## src/rtl/pq_pkg.sv

```systemverilog
// pq_pkg: shared types and constants for the priority-queue front end.
//   pq_op_e      - per-requester operation code (2 bits)
//   arb_state_e  - access FSM states
//   PQ_EMPTY_VALUE - slot value the queue treats as "no entry"; enqueuing it
//                    would corrupt the heap, so such requests are rejected.
package pq_pkg;

  typedef enum logic [1:0] {
    PEEK    = 2'b00,
    ENQ     = 2'b01,
    DEQ     = 2'b10,
    REPLACE = 2'b11
  } pq_op_e;

  typedef enum logic [1:0] {
    ARB    = 2'd0,
    ISSUE  = 2'd1,
    SETTLE = 2'd2
  } arb_state_e;

  localparam int PQ_EMPTY_VALUE = 0;

endpackage

```

## src/rtl/rr_arbiter.sv

```systemverilog
// rr_arbiter: combinational round-robin pick.
//   req     - candidate vector (already qualified by the caller)
//   ptr     - highest-priority index this cycle
//   gnt     - one-hot grant (zero when no candidate)
//   gnt_idx - binary index of the grant
//   gnt_any - at least one candidate present
// The scan starts at ptr and wraps N-1 -> 0; the pointer register lives
// with the caller.
module rr_arbiter #(
  parameter int N = 4
) (
  input  logic [N-1:0]         req,
  input  logic [$clog2(N)-1:0] ptr,
  output logic [N-1:0]         gnt,
  output logic [$clog2(N)-1:0] gnt_idx,
  output logic                 gnt_any
);

  localparam int IW = $clog2(N);

  always_comb begin
    int k;
    k       = 0;
    gnt     = '0;
    gnt_idx = '0;
    gnt_any = 1'b0;
    for (int i = 0; i < N; i++) begin
      k = int'(ptr) + i;
      if (k >= N) k = k - N;
      if (!gnt_any && req[k]) begin
        gnt[k]  = 1'b1;
        gnt_idx = IW'(k);
        gnt_any = 1'b1;
      end
    end
  end

endmodule

```

## src/rtl/pq_access_arbiter.sv

```systemverilog
// pq_access_arbiter: shares one pipelined register-tree priority queue among
// NUM_REQ requesters.
//   i_CLK, i_RSTn            - clock, async active-low reset
//   i_req_valid/op/data      - per-requester request (op k at [2k+1:2k])
//   o_req_ready              - one-hot, combinational accept (ARB only)
//   o_rsp_valid/id/data/err  - one response per accepted request, cycle after
//   o_pq_wrt/read/data       - one-cycle queue strobes
//   i_pq_full/empty/data     - queue status and current root
// After any strobe the FSM idles SETTLE_CYCLES so the tree can re-heapify.
module pq_access_arbiter
  import pq_pkg::*;
#(
  parameter int NUM_REQ       = 4,
  parameter int DATA_WIDTH    = 16,
  parameter int SETTLE_CYCLES = 2
) (
  input  logic                            i_CLK,
  input  logic                            i_RSTn,
  input  logic [NUM_REQ-1:0]              i_req_valid,
  input  logic [2*NUM_REQ-1:0]            i_req_op,
  input  logic [DATA_WIDTH*NUM_REQ-1:0]   i_req_data,
  output logic [NUM_REQ-1:0]              o_req_ready,
  output logic                            o_rsp_valid,
  output logic [$clog2(NUM_REQ)-1:0]      o_rsp_id,
  output logic [DATA_WIDTH-1:0]           o_rsp_data,
  output logic                            o_rsp_err,
  output logic                            o_pq_wrt,
  output logic                            o_pq_read,
  output logic [DATA_WIDTH-1:0]           o_pq_data,
  input  logic                            i_pq_full,
  input  logic                            i_pq_empty,
  input  logic [DATA_WIDTH-1:0]           i_pq_data
);

  localparam int IW          = $clog2(NUM_REQ);
  localparam int CW          = (SETTLE_CYCLES > 1) ? $clog2(SETTLE_CYCLES) : 1;
  localparam int SETTLE_LOAD = (SETTLE_CYCLES > 0) ? SETTLE_CYCLES - 1 : 0;

  typedef struct packed {
    logic          valid;
    logic [IW-1:0] id;
    logic          err;
    logic          use_root;  // response carries the live root (not ENQ)
  } rsp_t;

  logic [NUM_REQ-1:0][1:0]            op_a;
  logic [NUM_REQ-1:0][DATA_WIDTH-1:0] data_a;
  logic [NUM_REQ-1:0]                 cand;
  logic [NUM_REQ-1:0]                 gnt;
  logic [IW-1:0]                      gnt_idx;
  logic                               gnt_any;

  arb_state_e      state_q, state_d;
  logic [CW-1:0]   cnt_q;
  logic [IW-1:0]   rr_ptr_q;
  rsp_t            rsp_q;
  logic            wrt_q, read_q;
  logic [DATA_WIDTH-1:0] pq_data_q;

  assign op_a   = i_req_op;
  assign data_a = i_req_data;

  // Ineligible requesters drop out of the candidate set so they never block
  // others; they simply stay valid until the flags allow them.
  for (genvar k = 0; k < NUM_REQ; k++) begin : g_elig
    assign cand[k] = i_req_valid[k] &
                     ((op_a[k] == ENQ) ? !i_pq_full  :
                      (op_a[k] == DEQ) ? !i_pq_empty : 1'b1);
  end

  rr_arbiter #(.N(NUM_REQ)) u_rr (
    .req     (cand),
    .ptr     (rr_ptr_q),
    .gnt     (gnt),
    .gnt_idx (gnt_idx),
    .gnt_any (gnt_any)
  );

  logic                  accept;
  pq_op_e                gop;
  logic [DATA_WIDTH-1:0] gdata;
  logic                  rej, wrt_d, read_d;

  assign accept      = (state_q == ARB) && gnt_any;
  assign o_req_ready = (state_q == ARB) ? gnt : '0;
  assign gop         = pq_op_e'(op_a[gnt_idx]);
  assign gdata       = data_a[gnt_idx];
  assign rej         = (gop == ENQ) && (gdata == DATA_WIDTH'(PQ_EMPTY_VALUE));
  assign wrt_d       = ((gop == ENQ) && !rej) || (gop == REPLACE);
  assign read_d      = (gop == DEQ) || (gop == REPLACE);

  // Issue stage: strobes and response metadata for one cycle after accept.
  always_ff @(posedge i_CLK or negedge i_RSTn) begin
    if (!i_RSTn) begin
      rsp_q     <= '0;
      wrt_q     <= 1'b0;
      read_q    <= 1'b0;
      pq_data_q <= '0;
      rr_ptr_q  <= '0;
    end else begin
      rsp_q     <= '0;
      wrt_q     <= 1'b0;
      read_q    <= 1'b0;
      pq_data_q <= '0;
      if (accept) begin
        rsp_q.valid    <= 1'b1;
        rsp_q.id       <= gnt_idx;
        rsp_q.err      <= rej;
        rsp_q.use_root <= (gop != ENQ);
        wrt_q          <= wrt_d;
        read_q         <= read_d;
        pq_data_q      <= wrt_d ? gdata : '0;
        rr_ptr_q       <= (gnt_idx == IW'(NUM_REQ - 1)) ? '0 : gnt_idx + 1'b1;
      end
    end
  end

  // The queue acts on the strobe edge at the end of the issue cycle, so the
  // root seen during the issue cycle is still the pre-op value.
  assign o_rsp_valid = rsp_q.valid;
  assign o_rsp_id    = rsp_q.id;
  assign o_rsp_err   = rsp_q.err;
  assign o_rsp_data  = rsp_q.use_root ? i_pq_data : '0;
  assign o_pq_wrt    = wrt_q;
  assign o_pq_read   = read_q;
  assign o_pq_data   = pq_data_q;

  always_ff @(posedge i_CLK or negedge i_RSTn) begin
    if (!i_RSTn) begin
      state_q <= ARB;
      cnt_q   <= '0;
    end else begin
      state_q <= state_d;
      if (state_q == ISSUE && state_d == SETTLE)
        cnt_q <= CW'(SETTLE_LOAD);
      else if (state_q == SETTLE && cnt_q != '0)
        cnt_q <= cnt_q - 1'b1;
    end
  end

  always_comb begin
    state_d = state_q;
    unique case (state_q)
      ARB:    if (accept) state_d = ISSUE;
      ISSUE:  state_d = ((wrt_q || read_q) && SETTLE_CYCLES > 0) ? SETTLE : ARB;
      SETTLE: if (cnt_q == '0) state_d = ARB;
      default: state_d = ARB;
    endcase
  end

endmodule

```

## config.mk

```make
export PLATFORM = asap7
export DESIGN_NAME = pq_access_arbiter
export DESIGN_NICKNAME = d
export VERILOG_FILES = /design/src/rtl/pq_pkg.sv /design/src/rtl/rr_arbiter.sv /design/src/rtl/pq_access_arbiter.sv
export SDC_FILE = /design/constraint.sdc
export NUM_CORES = 1
export LEC_CHECK = 0
export ABC_AREA = 1
export BUFFER_PORTS_ARGS = -buffer_cell BUFx2_ASAP7_75t_R
export CAP_MARGIN = 20
export CORE_ASPECT_RATIO = 0.7
export CORE_MARGIN = 1
export CORE_UTILIZATION = 50
export CORNER = WC
export CTS_BUF_LIST = BUFx16f_ASAP7_75t_R
export DETAILED_ROUTE_END_ITERATION = 6
export PLACE_DENSITY = 0.82
export SLEW_MARGIN = 5
export SYNTH_ARGS = -nofsm -noshare
export SYNTH_HDL_FRONTEND = slang
export SYNTH_SLANG_ARGS = --single-unit
```

## constraint.sdc

```tcl
# times in ps, capacitances in fF
create_clock -name i_CLK -period 910 [get_ports i_CLK]
set_input_delay 45.5 -clock i_CLK [delete_from_list [all_inputs] [get_ports i_CLK]]
set_output_delay 45.5 -clock i_CLK [all_outputs]
set_load 2 [all_outputs]
```

==> impl_metrics.json <==
{
  "outcome": "finished, final reports clean",
  "synth-seq-cells": 27,
  "post_cts_resized": 0,
  "wl_m3_microns": 401,
  "r2r-start": "rr_ptr_q[0]$_DFFE_PN0P_",
  "vias_per_cell": 5.98,
  "first_pass_iters": 3,
  "dr_wl_m4_microns": 143,
  "tightestPinTransition_ps": 253,
  "worst-endpoint-arrival_ps": 857,
  "async_reset_ff_share_pct": 100,
  "grt_overflow": 0,
  "grt_usage_pct": 9.30,
  "drc": 0,
  "startpoint": "rr_ptr_q[0]$_DFFE_PN0P_",
  "fin_ws_ps": 70.0,
  "postCtsSetupBuffers": 0,
  "ios": 138,
  "areaGrowthSynthToFinish_pct": 29.5,
  "clk_pin_slew_ps": 17,
  "fin_skew_ps": 2.99,
  "grt_pass1_vias": 3362,
  "grt_pass1_wl_microns": 1500,
  "rsz0062_at_grt": "false",
  "cts_buffers": 3,
  "hp-class": "primary input to async pin",
  "yosys-top-cells-area": "DFFASRHQNx1 (24%), NOR2x1 (12%), NAND2x1 (11%)",
  "crit_path_max_incr_delay_ps": 131,
  "clock_latency_ps": 52,
  "finalSetupTns_ps": 0,
  "ys.flop_type": "DFFASRHQNx1",
  "core_area_sq_um": 82.5,
  "area.sequential_sq_um": 10.2,
  "nFillCells": 485,
  "cp-end-kind": "flip-flop",
  "num_vias": 3464,
  "synth.most_common_cell": "INVx1",
  "grt_max_degree": 31,
  "crit_slowest_cell": "DFFASRHQNx1",
  "post-route-period-util_pct": 92.3,
  "yosysSeqAreaShare_pct": 24.5,
  "antennaDiodeCount": 0,
  "avgSynthCellArea_sq_um": 0.114,
  "fp.dieH_microns": 9.65,
  "numPortBuffers": 137,
  "ys.warnings.count": 1,
  "cts_max_level": 1,
  "setup-violations-final": 0,
  "die_x_microns": 12.9,
  "ant_nets": 0,
  "rows": 28,
  "relSlewSlack_pct": 20.9,
  "netlist.area_leader.share_pct": 24.5,
  "gp_congestion": 0.571,
  "fp.dieArea_sq_um": 125,
  "syn-instance-count": 367,
  "dp_hpwl_microns": 832,
  "hold_viol": 0,
  "cts_max_path_buffers": 2,
  "drt_iter0_drc": 38,
  "cap_violations": 0,
  "multi_input_comb_area_sq_um": 26.0,
  "path_buf_inv": 4,
  "nNetsFinal": 620,
  "maxSlewViolCount": 0,
  "cts-root-buf": "BUFx16f",
  "cts.sink_count": 27,
  "cp.required_ps": 927,
  "initial_core_util_pct": 50.7,
  "cts_tree": "built",
  "path_max_fanout": 30,
  "synth_commonest_cells": "INVx1 (71), NOR2x1 (58), NAND2x1 (53), AOI21x1 (34), OAI21x1 (28)",
  "fmax_mhz": 1190,
  "synthDistinctLibCells": 29,
  "pre_cts_slack_ps": 88.4,
  "drt_wl_total_microns": 945,
  "wl_m2_microns": 348,
  "fin_crit_ps": 840,
  "cp_top_family": "simple AND/OR/NAND/NOR gates",
  "wl_per_cell_microns": 1.63,
  "synth_top_area_cell": "DFFASRHQNx1",
  "path_class": "flip-flop to flip-flop",
  "drive_above_1_share_pct": 33.5,
  "crit_path_start_kind": "flip-flop",
  "crit_chain": "XNOR2x2 -> INVx2 -> AOI21x1 -> NOR2x2 -> INVx1 -> OAI21x1 -> OAI21x1 -> BUFx5 -> NAND2x1 -> AOI21x1 -> NOR2x1 -> NAND2x1 -> NOR2x1 -> NAND3x1 -> OAI21x1 -> BUFx3 -> NOR2x1",
  "ctsHoldBuffers": 0,
  "synthesis.area_sq_um": 41.8
}
[sequential cells by signal, summed over array words and instances (netlist names)]
register	cells
o_pq_read	1
o_rsp_err	1
cnt_q	1
o_rsp_id	2
o_pq_wrt	1
state_q	2
o_pq_data	16
rr_ptr_q	2
rsp_q	1
[layout make-up]
class | instances | share of cell area (%)
timing repair buffer | 144 | 19.5
multi-input combinational | 244 | 48.0
inverter | 77 | 6.51
sequential | 27 | 18.9
clock buffer | 3 | 1.78
tie | 27 | 2.18
tap | 56 | 3.01
clock inverter | 1 | 0.0807
[cell families (layout without fill, tap and decap cells)]
family                 after synthesis  after routing  share of synthesized area (%)
AND/OR/NAND/NOR                    162            162                           39.8
AO/OA/AOI/OAI                       81             81                           22.0
XOR/XNOR                             1              1                          0.383
buffers and inverters               95            225                           13.2
other                                1             27                          0.105
flip-flops                          27             27                           24.5
[per-stage QoR]
stage	area, sq um	hold slack, ps	cells	util, %
after floorplan	43.0	17.3	393	-
after CTS	54.2	28.7	579	65.7
after global placement	53.2	85.1	575	64.5
after detailed placement	53.2	85.8	575	64.5
final	54.2	28.7	579	65.7
after global routing	54.2	33.2	579	65.7
[final timing paths]
kind                       depth (start not counted)  slack, ps                       to
setup / recovery                                  17         70  o_pq_data[13]$_DFF_PN0_
hold / removal                                     1         29       o_pq_wrt$_DFF_PN0_
setup reg to reg                                  17         70  o_pq_data[13]$_DFF_PN0_
hold reg to reg                                    2        108     state_q[1]$_DFF_PN0_
max in group asynchronous                          1        846   o_pq_data[4]$_DFF_PN0_
min in group i_CLK                                 5         61  o_pq_data[14]$_DFF_PN0_
[routing by layer]
metal  vias up  track usage [%]  share of wire [%]
M1        1411                -                  -
M2        1724             22.3                 37
M3         258             16.5                 42
M4          71             3.99                 15
M5           0             2.78                5.5
M6           0                0                  0
M7           -                0                  0
[placed cells by master (no fill, tap or decap), types with 6 or more instances in the layout]
cell type and count:
BUFx2 141, DFFASRHQNx1 27, AO21x1 12, NOR2x2 11, NOR2x1 58, INVx1 72, NAND2x1 53, OAI21x1 28
AND2x2 7, AOI21x1 34, NOR3x1 6, NAND3x1 18, TIEHIx1 27
Power is not shown: default switching activity piles up to over one toggle a cycle in this logic, so the estimate is an artifact.
